==> src/rtl/layer_sequencer_pkg.sv <==
// rtl/layer_sequencer_pkg.sv - shared types, default widths and cycle-count helper for layer_sequencer
// Contents:
//   state_t       sequencer state encoding
//   DEF_*         default parameter values
//   layer_cycles  cycles from the start-sampling edge to the done cycle (inclusive), out_ready tied high
package layer_sequencer_pkg;

   typedef enum logic [2:0] {
      ST_IDLE  = 3'd0,
      ST_CLEAR = 3'd1,
      ST_FETCH = 3'd2,
      ST_DRAIN = 3'd3,
      ST_POOL  = 3'd4,
      ST_WRITE = 3'd5,
      ST_DONE  = 3'd6
   } state_t;

   localparam int DEF_IA_ADDR_W  = 11;
   localparam int DEF_WTS_ADDR_W = 4;
   localparam int DEF_CH_W       = 8;
   localparam int DEF_TAP_W      = 4;
   localparam int DEF_ACC_LAT    = 2;

   // Each output channel costs CLEAR + fetches + drain + optional pool + WRITE;
   // the final DONE cycle is added once per layer.
   function automatic int unsigned layer_cycles(input int unsigned taps,
                                                input int unsigned in_ch,
                                                input int unsigned out_ch,
                                                input int unsigned pool,
                                                input int unsigned acc_lat);
      int unsigned per_ch;
      per_ch = 1 + (taps + 1) * (in_ch + 1) + acc_lat + pool + 1;
      return (out_ch + 1) * per_ch + 1;
   endfunction

endpackage

==> src/rtl/layer_sequencer_valid_delay_line.sv <==
// rtl/layer_sequencer_valid_delay_line.sv - fixed-depth valid shift register with synchronous flush
// Ports:
//   clock    system clock
//   flush_n  synchronous active-low flush, clears every stage
//   din      valid in
//   dout     din delayed by exactly DEPTH cycles
module valid_delay_line #(
   parameter int DEPTH = 2
) (
   input  logic clock,
   input  logic flush_n,
   input  logic din,
   output logic dout
);

   logic [DEPTH-1:0] stage;

   always_ff @(posedge clock) begin
      if (!flush_n) begin
         stage <= '0;
      end else begin
         stage[0] <= din;
         for (int i = 1; i < DEPTH; i++) begin
            stage[i] <= stage[i-1];
         end
      end
   end

   assign dout = stage[DEPTH-1];

endmodule

==> src/rtl/layer_sequencer.sv <==
// rtl/layer_sequencer.sv - out-channel / in-channel / tap loop sequencer for the convolution datapath
// Ports:
//   clock, reset           clock and synchronous active-low reset
//   start                  layer start pulse, honoured only in IDLE
//   cfg_*                  layer configuration, captured on start
//   busy, done             layer status towards the top-level controller
//   wts_en, wts_addr       weight BRAM fetch
//   ia_en, ia_addr         input-activation RAM fetch
//   acc_reset, acc_en      accumulator clear / enable (enable trails fetch by ACC_LAT)
//   pool_en                average-pool strobe
//   out_valid, out_ready   per-output-channel write-back handshake
//   out_ch                 current output-channel index
module layer_sequencer
   import layer_sequencer_pkg::*;
#(
   parameter int IA_ADDR_W  = DEF_IA_ADDR_W,
   parameter int WTS_ADDR_W = DEF_WTS_ADDR_W,
   parameter int CH_W       = DEF_CH_W,
   parameter int TAP_W      = DEF_TAP_W,
   parameter int ACC_LAT    = DEF_ACC_LAT
) (
   input  logic                  clock,
   input  logic                  reset,
   input  logic                  start,
   input  logic [TAP_W-1:0]      cfg_taps,
   input  logic [CH_W-1:0]       cfg_in_ch,
   input  logic [CH_W-1:0]       cfg_out_ch,
   input  logic                  cfg_pool,
   input  logic [IA_ADDR_W-1:0]  cfg_ia_base,
   input  logic [IA_ADDR_W-1:0]  cfg_ia_stride,
   output logic                  busy,
   output logic                  done,
   output logic                  wts_en,
   output logic [WTS_ADDR_W-1:0] wts_addr,
   output logic                  ia_en,
   output logic [IA_ADDR_W-1:0]  ia_addr,
   output logic                  acc_reset,
   output logic                  acc_en,
   output logic                  pool_en,
   output logic                  out_valid,
   input  logic                  out_ready,
   output logic [CH_W-1:0]       out_ch
);

   localparam int DRAIN_W = (ACC_LAT > 1) ? $clog2(ACC_LAT) : 1;

   state_t                 state;
   logic [TAP_W-1:0]       sh_taps;
   logic [CH_W-1:0]        sh_in_ch;
   logic [CH_W-1:0]        sh_out_ch;
   logic                   sh_pool;
   logic [IA_ADDR_W-1:0]   sh_base;
   logic [IA_ADDR_W-1:0]   sh_stride;

   logic [TAP_W-1:0]       tap;
   logic [CH_W-1:0]        ic;
   logic [CH_W-1:0]        oc;
   logic [IA_ADDR_W-1:0]   ic_base;
   // ia_ptr always equals ic_base + tap, kept as its own register so the
   // address output comes straight from a flop.
   logic [IA_ADDR_W-1:0]   ia_ptr;
   logic [WTS_ADDR_W-1:0]  wts_cnt;
   logic [DRAIN_W-1:0]     drain_cnt;

   always_ff @(posedge clock) begin
      if (!reset) begin
         state     <= ST_IDLE;
         sh_taps   <= '0;
         sh_in_ch  <= '0;
         sh_out_ch <= '0;
         sh_pool   <= 1'b0;
         sh_base   <= '0;
         sh_stride <= '0;
         tap       <= '0;
         ic        <= '0;
         oc        <= '0;
         ic_base   <= '0;
         ia_ptr    <= '0;
         wts_cnt   <= '0;
         drain_cnt <= '0;
      end else begin
         case (state)
            ST_IDLE: begin
               if (start) begin
                  sh_taps   <= cfg_taps;
                  sh_in_ch  <= cfg_in_ch;
                  sh_out_ch <= cfg_out_ch;
                  sh_pool   <= cfg_pool;
                  sh_base   <= cfg_ia_base;
                  sh_stride <= cfg_ia_stride;
                  oc        <= '0;
                  wts_cnt   <= '0;
                  state     <= ST_CLEAR;
               end
            end
            ST_CLEAR: begin
               tap     <= '0;
               ic      <= '0;
               ic_base <= sh_base;
               ia_ptr  <= sh_base;
               state   <= ST_FETCH;
            end
            ST_FETCH: begin
               wts_cnt <= wts_cnt + WTS_ADDR_W'(1);
               if (tap == sh_taps) begin
                  tap     <= '0;
                  ic      <= ic + CH_W'(1);
                  ic_base <= ic_base + sh_stride;
                  ia_ptr  <= ic_base + sh_stride;
                  if (ic == sh_in_ch) begin
                     drain_cnt <= '0;
                     state     <= ST_DRAIN;
                  end
               end else begin
                  tap    <= tap + TAP_W'(1);
                  ia_ptr <= ia_ptr + IA_ADDR_W'(1);
               end
            end
            ST_DRAIN: begin
               if (drain_cnt == DRAIN_W'(ACC_LAT - 1)) begin
                  state <= sh_pool ? ST_POOL : ST_WRITE;
               end else begin
                  drain_cnt <= drain_cnt + DRAIN_W'(1);
               end
            end
            ST_POOL: begin
               state <= ST_WRITE;
            end
            ST_WRITE: begin
               if (out_ready) begin
                  if (oc == sh_out_ch) begin
                     state <= ST_DONE;
                  end else begin
                     oc    <= oc + CH_W'(1);
                     state <= ST_CLEAR;
                  end
               end
            end
            ST_DONE: begin
               state <= ST_IDLE;
            end
            default: begin
               state <= ST_IDLE;
            end
         endcase
      end
   end

   // Moore decode of the registered state and counters.
   assign busy      = (state != ST_IDLE);
   assign done      = (state == ST_DONE);
   assign ia_en     = (state == ST_FETCH);
   assign wts_en    = (state == ST_FETCH);
   assign acc_reset = (state == ST_CLEAR);
   assign pool_en   = (state == ST_POOL);
   assign out_valid = (state == ST_WRITE);
   assign ia_addr   = ia_ptr;
   assign wts_addr  = wts_cnt;
   assign out_ch    = oc;

   valid_delay_line #(
      .DEPTH (ACC_LAT)
   ) u_acc_delay (
      .clock   (clock),
      .flush_n (reset),
      .din     (state == ST_FETCH),
      .dout    (acc_en)
   );

endmodule

==> config.mk <==
export PLATFORM = asap7
export DESIGN_NAME = layer_sequencer
export DESIGN_NICKNAME = d
export VERILOG_FILES = /design/src/rtl/layer_sequencer_pkg.sv /design/src/rtl/layer_sequencer_valid_delay_line.sv /design/src/rtl/layer_sequencer.sv
export SDC_FILE = /design/constraint.sdc
export NUM_CORES = 1
export LEC_CHECK = 0
export BUFFER_PORTS_ARGS = -buffer_cell BUFx2_ASAP7_75t_R
export CAP_MARGIN = 20
export CORE_ASPECT_RATIO = 0.9
export CORE_UTILIZATION = 42
export CORNER = TC
export CTS_BUF_LIST = BUFx8_ASAP7_75t_R
export DETAILED_ROUTE_END_ITERATION = 7
export GPL_ROUTABILITY_DRIVEN = 1
export PLACE_DENSITY = 0.7
export SLEW_MARGIN = 25
export SYNTH_ARGS = -nofsm -noshare
export SYNTH_HDL_FRONTEND = slang
export SYNTH_SLANG_ARGS = --single-unit
==> constraint.sdc <==
# times in ps, capacitances in fF
create_clock -name clock -period 931 [get_ports clock]
set_input_delay 139.65 -clock clock [delete_from_list [all_inputs] [get_ports clock]]
set_output_delay 139.65 -clock clock [all_outputs]
set_load 1 [all_outputs]
Word level (Yosys, flattened, before mapping)
Cells that the tools add are included. W data, S select, Z words.

Bits of input ports: 47. Word-level logic and storage cells: 75. Bits in registers: 95.

Add/subtract/negate cells: 7. Equality and inequality tests: 15. Reduce and logical (&&, ||, !) cells: 12. Muxes and demuxes: 26.

Operator list (count): $pmux W11 S2 (2); $mux W8 (4); $pmux W8 S2 (2); $mux W11 (2); $mux W3 (6); $pmux W3 S6 (1); $add A8 B1 Y8 const B (2); $eq A8 B8 Y1 (2); $pmux W4 S2 (2); $add A11 B1 Y11 const B (1); $add A11 B11 Y11 (1); $ne A2 B2 Y1 const B (5); $eq A3 B3 Y1 const B (3); $add A4 B1 Y4 const B (2); $mux W4 (2); $reduce_bool A2 Y1 (4); $eq A3 B2 Y1 const B (2); $reduce_and A2 Y1 (3); $reduce_and A5 Y1 (1); $eq A4 B4 Y1 (1); $mux W1 (4); $reduce_and A4 Y1 (1); $eq A3 B1 Y1 const B (1); $logic_not A3 Y1 (1); other kinds (5) (5).

Longest topological paths before layout
Gate-level depths: netlist of run 1.

Word-level depth: 4. Gate-level depth with buffers: 9. Mapped depth without buffers: 8.

Cells and area by module
A second synthesis of run 1 with hierarchy kept.

Cell total of the unflattened synthesis: 618. Area, all modules: 79.767 µm².

By module, submodules not included: layer_sequencer (cells each 612, times used 1, area each 78.790 µm²); valid_delay_line (cells each 6, times used 1, area each 0.977 µm²).

Worst setup path after synthesis of run 1
OpenSTA, ideal clock, no wires.

Path type: register to output. Start: register state[0]. End: output wts_en. Stages on the path, launching flop included: 8. Buffers on the path: 4. Data required time: 791.4 ps. Arrival time: 220.4 ps. Slack: 571.0 ps. Cell sequence: DFFHQNx1 > BUFx3 > INVx2 > OR3x2 > INVx2 > BUFx3 > BUFx3 > BUFx2.

Word-level cells in the longest chain between the ends: 1.

RTL lines: start, declared (line layer_sequencer.sv:47) `state_t state;`; start signal, assigned (line layer_sequencer.sv:121) `state <= sh_pool ? ST_POOL : ST_WRITE;`; $eq A3 B2 Y1; end, declared (line layer_sequencer.sv:33) `output logic wts_en,`.

Every way passes these cells.

Worst setup path in the final report of run 1
Start: register state[2]. End: output ia_en.

Word-level cells in the longest chain between the ends: 1.

RTL lines: $eq A3 B2 Y1 (line layer_sequencer.sv:152) `assign ia_en = (state == ST_FETCH);`; end, declared (line layer_sequencer.sv:35) `output logic ia_en,`.

Every way passes these cells.

==> flow_metrics.py, run 1 <==
metrics = {
    "global_route": {
        "grt_pass1_wl_um": 2590,
        "grt_overflow": 0,
        "grt_util_all_layers": 0.0781,
        "grt_start_max_net_pins": 78,
        "grt_pass1_vias": 5201,
    },
    "finish": {
        "seqCellArea_sq_um": 27.7,
        "multiInputGateArea_sq_um": 47.2,
        "n_antenna_cell": 0,
        "post-route-util": 0.465,
        "final_common_cell": "DFFHQNx1",
        "area_growth_pct": 8.92,
        "drive_above_1_share": 0.413,
        "fill_cells": 929,
        "nNetsFinal": 719,
        "final_cell_mix": "95 x DFFHQNx1, 77 x BUFx2, 68 x NAND2x1",
    },
    "floorplan": {
        "coreArea_sq_um": 189,
        "die_h_um": 15.2,
        "die_w_um": 16.6,
        "die_area_sq_um": 252,
        "std_cell_rows": 48,
        "io_pins": 78,
        "start_util": 0.427,
    },
    "worst_hold_path": {
        "holdCritPathClass": "register to register",
        "hold_path.startpoint": "u_acc_delay.stage[0]$_SDFF_PN0_",
        "hold_path_depth": 1,
        "holdPathEnd": "u_acc_delay.stage[1]$_SDFF_PN0_",
    },
    "yosys": {
        "synth-simple-area-share": 0.229,
        "ys_ff_latch": 95,
        "synth_fp_nets": 674,
        "synth_comb_area_leader": "compound AO/OA/AOI/OAI gates",
        "synth_cell_type_count": 41,
        "synth_cells": 626,
        "synth_ff_type": "DFFHQNx1",
        "yosys_warnings": 1,
        "synth_seq_area_share": 0.343,
        "synth_area_per_cell_sq_um": 0.129,
        "syn_area_sq_um": 80.7,
        "synthXorXnorAreaFrac": 0.0921,
        "synth_fa_ha_area_frac": 0.00903,
        "synth_compound_area_frac": 0.254,
        "async_flop_share": 0,
    },
    "placement": {
        "numPortBuffers": 77,
        "gp_congestion": 0.572,
        "hpwlAfterDp_um": 1200,
        "dp_worst_setup_slack_ps": 453,
    },
    "clock_network": {
        "clkLatencyLatePin_ps": 55,
        "cts_setup_buffers": 0,
        "cts_tree": "done",
        "cts.sinks": 95,
        "clkTransAtPathRegs_ps": 19,
        "cts-buffers-inserted": 9,
        "cts-htree-levels": 3,
        "cts_root_buf": "BUFx8",
        "cts_resized": 0,
        "clockBufferDepth": 2,
        "cts_hold_buf": 0,
    },
    "setup_path": {
        "critPathLaunchType": "register",
        "reg2reg_slack_ps": 457,
        "r2r_cells": 7,
        "worstSetupEndpointType": "primary output",
        "crit_type": "register to primary output",
        "required_ps": 791,
        "arrival_ps": 390,
        "crit_fanout": 32,
        "r2r-start": "state[2]$_SDFFE_PN0P_",
        "timing.rr.end": "ic[3]$_SDFFE_PN0P_",
    },
    "sta": {
        "layout_setup_ws_ps": 401,
        "fmax_mhz": 1890,
        "fin_crit_sh": 0.569,
        "setup_viol": 0,
        "fin_tns_setup_ps": 0,
        "rsz0062_at_grt": "no",
        "timing_hold_violations_final": 0,
        "slew_viol_final": 0,
        "worst_pin_slew_ps": 210,
        "maxSlewHeadroom": 0.344,
        "skew_ps": 3.60,
        "hold_slack_ps": 49.5,
        "final.min_clock_period_ps": 530,
    },
    "drt": {
        "drc": 0,
        "via_per_inst": 7.52,
        "wl_m4_um": 170,
        "ant_nets": 0,
        "via_count": 5795,
        "routedWlPerCell_um": 2.11,
        "routed_wl_um": 1630,
        "m2Wirelength_um": 705,
        "first_pass_iters": 4,
        "drtIter0Drc": 143,
        "m3_length_um": 715,
    },
    "outcome": {
        "status": "finished clean",
    },
    "power": {
        "ir_drop_mv": 1.98,
        "p_leak_nw": 76.4,
        "power_density_nw_per_um2": 6690,
    },
    "flow_run": {
        "timing.max_cap.violations": 0,
    },
}
==> cells by family (layout without fill, tap and decap cells) <==
| logic type | Yosys count | after routing |
|---|---|---|
| flip-flops | 95 | 95 |
| buffers and inverters | 99 | 148 |
| AO/OA/AOI/OAI | 178 | 178 |
| adder cells (fa/ha/maj) | 5 | 5 |
| AND/OR/NAND/NOR | 203 | 203 |
| XOR/XNOR | 46 | 46 |
==> sequential cells by signal, indices dropped and copies added, names as in the netlist, 8 cells and up <==
register and cells:
ia_addr 11, ic 8, ic_base 11, out_ch 8
sh_base 11, sh_in_ch 8, sh_out_ch 8, sh_stride 11
==> critical path, cell delays in order (launching register included) <==
cell	delay, ps
DFFHQNx1	90
INVx1	30
OR3x2	74
INVx2	79
BUFx2	42
==> cell type report <==
cell class,instances,share of cell area
multi-input combinational,432,0.537
inverter,54,0.0275
tap,96,0.0318
clock inverter,6,0.00514
timing repair buffer,79,0.0658
sequential,95,0.315
clock buffer,9,0.0179
==> per-layer routing <==
layer	vias to the layer above	share of wire	GRT usage
M1	2274	-	-
M3	378	0.44	0.139
M2	3106	0.43	0.196
M7	-	0	0
M4	37	0.10	0.0275
M6	0	0	0
M5	0	0.023	0.0190
==> how the worst max path moves through the flow <==
stage | depth (start not counted) | from | slack, ps | endpoint
after floorplan | 7 | state[0]$_SDFFE_PN0P_ | 571 | wts_en
after global placement | 7 | state[2]$_SDFFE_PN0P_ | 467 | ic[3]$_SDFFE_PN0P_
after detailed placement | 6 | start | 453 | wts_addr[0]$_SDFFE_PN0P_
after CTS | 4 | state[2]$_SDFFE_PN0P_ | 414 | ia_en
after global routing | 4 | state[2]$_SDFFE_PN0P_ | 395 | ia_en
final | 4 | state[2]$_SDFFE_PN0P_ | 401 | ia_en
==> cell usage after synthesis (3+ instances only) <==
cell type  instances  share of area
OR2x2             11          0.012
OA22x2             5         0.0090
AO32x1             6         0.0087
XNOR2x2           29          0.058
OAI22x1            6          0.011
BUFx3              9         0.0098
INVx2              4         0.0029
OA21x2            30          0.038
OR5x1              4         0.0058
XNOR2x1            4         0.0087
NOR2x1            16          0.017
BUFx2             36          0.033
AND2x2            21          0.023
AND3x1            36          0.039
AND4x1            12          0.015
XOR2x2            13          0.026
OR3x1             21          0.023
OAI21x1            9          0.013
INVx1             50          0.027
NOR3x1             3         0.0060
OR4x1              7         0.0089
OA211x2           61          0.088
DFFHQNx1          95           0.34
NAND2x1           68          0.074
AO221x1            4         0.0072
AO21x1            32          0.035
MAJx2              4         0.0065
AOI21x1           14          0.020
==> report_power, final <==
group | switching, W | internal (W)
clock | 0.0000431 | 0.0000356
sequential | 0.0000431 | 0.000175
combinational | 0.000144 | 0.000147
total | 0.000231 | 0.000358
==> stage by stage <==
stage | cell area (sq um) | instances | power, W
finish | 87.9 | 771 | 0.000588
global route | 87.9 | 771 | 0.000610
CTS | 87.9 | 771 | 0.000589
detailed placement | 85.9 | 756 | 0.000513
global placement | 85.9 | 756 | 0.000510
floorplan | 80.7 | 626 | 0.000486
Note: power is estimated with default switching activity, not from simulation.
==> run 2, diff against run 1 <==
--- a/config.mk
+++ b/config.mk
@@ -5,6 +5,7 @@
 export SDC_FILE = /design/constraint.sdc
 export NUM_CORES = 1
 export LEC_CHECK = 0
+export ABC_AREA = 1
 export BUFFER_PORTS_ARGS = -buffer_cell BUFx2_ASAP7_75t_R
 export CAP_MARGIN = 20
 export CORE_ASPECT_RATIO = 0.9
==> constraint.sdc (replaced) <==
# times in ps, capacitances in fF
create_clock -name clock -period 540 [get_ports clock]
set_input_delay 81 -clock clock [delete_from_list [all_inputs] [get_ports clock]]
set_output_delay 81 -clock clock [all_outputs]
set_load 1 [all_outputs]
==> run 2 against run 1 <==
Effect of this change:
- design area up 0.27%
- register-to-register slack worse by 280 ps
- die area decreased by 1.6%
==> flow_metrics.py, run 2 <==
metrics = {
    "outcome": {
        "status": "finished clean",
    },
    "power": {
        "p_sw_w": 0.000472,
        "seqPwrFrac": 0.337,
        "power_density_nw_per_um2": 12800,
        "p_leak_nw": 75.5,
        "switching_share": 0.419,
        "clkPwrFrac": 0.135,
        "ir_drop_mv": 3.29,
        "p_comb_frac": 0.528,
        "p_int_w": 0.000654,
    },
    "drt": {
        "routedWlPerCell_um": 1.94,
        "via_per_inst": 6.91,
        "first_pass_iters": 4,
        "routed_wl_um": 1520,
        "ant_nets": 0,
        "drtIter0Drc": 114,
        "drc": 0,
        "via_count": 5442,
    },
    "yosys": {
        "synth_most_common_cell": "DFFHQNx1",
        "syn_area_sq_um": 79.2,
        "synth_top_cell_area_share": 0.350,
        "synth_fp_nets": 672,
        "yosysTopAreaCell": "DFFHQNx1",
        "synth_seq_area_share": 0.350,
        "synth_cells": 624,
        "async_flop_share": 0,
        "synth_area_leaders": "DFFHQNx1 35%, NAND2x1 10%, OA211x2 8.2%",
        "synth_area_per_cell_sq_um": 0.127,
        "synth_ff_type": "DFFHQNx1",
        "yosys_warnings": 1,
        "synth_cell_type_count": 36,
        "ys_ff_latch": 95,
        "synth_common_cells": "95 x DFFHQNx1, 93 x NAND2x1, 61 x INVx1",
    },
    "clock_network": {
        "cts-buffers-inserted": 9,
        "cts_root_buf": "BUFx8",
        "cts_tree": "done",
        "cts_resized": 0,
        "cts-htree-levels": 3,
        "cts.sinks": 95,
        "clockBufferDepth": 2,
        "clkLatencyLatePin_ps": 57,
        "cts_hold_buf": 0,
        "clkTransAtPathRegs_ps": 20,
        "cts_setup_buffers": 0,
    },
    "sta": {
        "setup_viol": 0,
        "fmax_mhz": 2760,
        "fin_crit_sh": 0.672,
        "skew_ps": 3.98,
        "slew_viol_final": 0,
        "fin_tns_setup_ps": 0,
        "rsz0062_at_grt": "no",
        "maxSlewHeadroom": 0.460,
        "final.min_clock_period_ps": 363,
        "worst_pin_slew_ps": 173,
        "hold_slack_ps": 46.8,
        "timing_hold_violations_final": 0,
    },
    "setup_path": {
        "crit_type": "register to register",
        "worstSetupEndpointType": "register",
        "crit_fanout": 28,
        "critPathLaunchType": "register",
        "required_ps": 592,
        "arrival_ps": 414,
    },
    "floorplan": {
        "die_w_um": 16.5,
        "die_area_sq_um": 248,
        "coreArea_sq_um": 183,
        "die_h_um": 15.0,
        "std_cell_rows": 47,
        "io_pins": 78,
        "start_util": 0.433,
    },
    "placement": {
        "numPortBuffers": 77,
        "gp_congestion": 0.557,
        "place_area_sq_um": 85.5,
        "dp.cells": 771,
        "hpwlAfterDp_um": 1170,
    },
    "finish": {
        "final_common_cell": "DFFHQNx1",
        "final_cell_area_sq_um": 88.2,
        "area_growth_pct": 11.2,
        "final_cell_mix": "95 x DFFHQNx1, 93 x NAND2x1, 77 x BUFx2",
        "final_cells": 787,
        "nNetsFinal": 736,
        "n_antenna_cell": 0,
        "drive_above_1_share": 0.361,
    },
    "global_route": {
        "grt_start_max_net_pins": 51,
        "grt_util_all_layers": 0.0765,
        "grt_overflow": 0,
        "grt_pass1_vias": 5028,
        "grt_pass1_wl_um": 2440,
    },
    "flow_run": {
        "timing.max_cap.violations": 0,
    },
    "worst_hold_path": {
        "holdCritPathClass": "register to register",
    },
}
-- run 2: cell count changes after synthesis, sizes merged, moves of 12 or more --
cell   change
INV       +17
OR3       -14
BUF       -18
OAI21     +16
AND3      -25
NOR2      +46
AOI21     +18
OA21      -12
NAND2     +26
-- run 2: logic make-up after synthesis --
| group | count (synthesis) | share of synthesized area |
|---|---|---|
| and+or+nand+nor | 209 | 0.242 |
| AOI/OAI and AO/OA | 178 | 0.247 |
| buffers and inverters | 98 | 0.0718 |
| DFF | 95 | 0.350 |
| xor gates and xnor gates | 43 | 0.0870 |
| adders and majority gates | 1 | 0.00258 |
-- run 2: cell type report --
class | count | area, sq um
Inverter | 71 | 3.37
Clock buffer | 10 | 1.75
Fill cell | 957 | 94.8
Multi-Input combinational cell | 431 | 45.9
Clock inverter | 6 | 0.860
Sequential cell | 95 | 27.7
Tap cell | 94 | 2.74
Timing Repair Buffer | 80 | 5.88
-- run 2: final timing paths --
check / depth (start not counted) / endpoint / slack (ps) / from
max: 8 / ic[3]$_SDFFE_PN0P_ / 177 / state[1]$_SDFFE_PN0P_
min: 1 / u_acc_delay.stage[1]$_SDFF_PN0_ / 47 / u_acc_delay.stage[0]$_SDFF_PN0_
max reg2reg: 8 / ic[3]$_SDFFE_PN0P_ / 177 / state[1]$_SDFFE_PN0P_
min reg2reg: 1 / u_acc_delay.stage[1]$_SDFF_PN0_ / 47 / u_acc_delay.stage[0]$_SDFF_PN0_
-- run 2: power by group through the flow --
stage | Combinational (W) | Clock, W | Sequential (W)
finish | 0.000594 | 0.000152 | 0.000380
detailed placement | 0.000594 | 0 | 0.000389
floorplan | 0.000538 | 0 | 0.000381
global route | 0.000626 | 0.000160 | 0.000385
CTS | 0.000597 | 0.000154 | 0.000381
global placement | 0.000589 | 0 | 0.000389
-- run 2: metrics by stage --
stage | util | total power, W | setup WS (ps)
2_1_floorplan | - | 0.000919 | 252
3_3_place_gp | 0.468 | 0.000978 | 193
3_5_place_dp | 0.468 | 0.000984 | 184
4_1_cts | 0.482 | 0.00113 | 182
5_1_grt | 0.482 | 0.00117 | 168
6_report | 0.482 | 0.00113 | 177
-- run 2: metal layers --
metal,share of wire,global-route usage,wire (um)
M3,0.48,0.146,726
M7,0,0,0
M4,0.088,0.0278,134
M6,0,0,0
M5,0.028,0.0207,43
M2,0.41,0.180,618
-- run 2: worst max-delay path: stages, from the launching register on --
cell,delay (ps)
DFFHQNx1,74
INVx3,21
AND3x4,57
INVx4,37
AND2x4,42
NOR2x2,28
INVx4,27
AO21x1,28
OA211x2,35
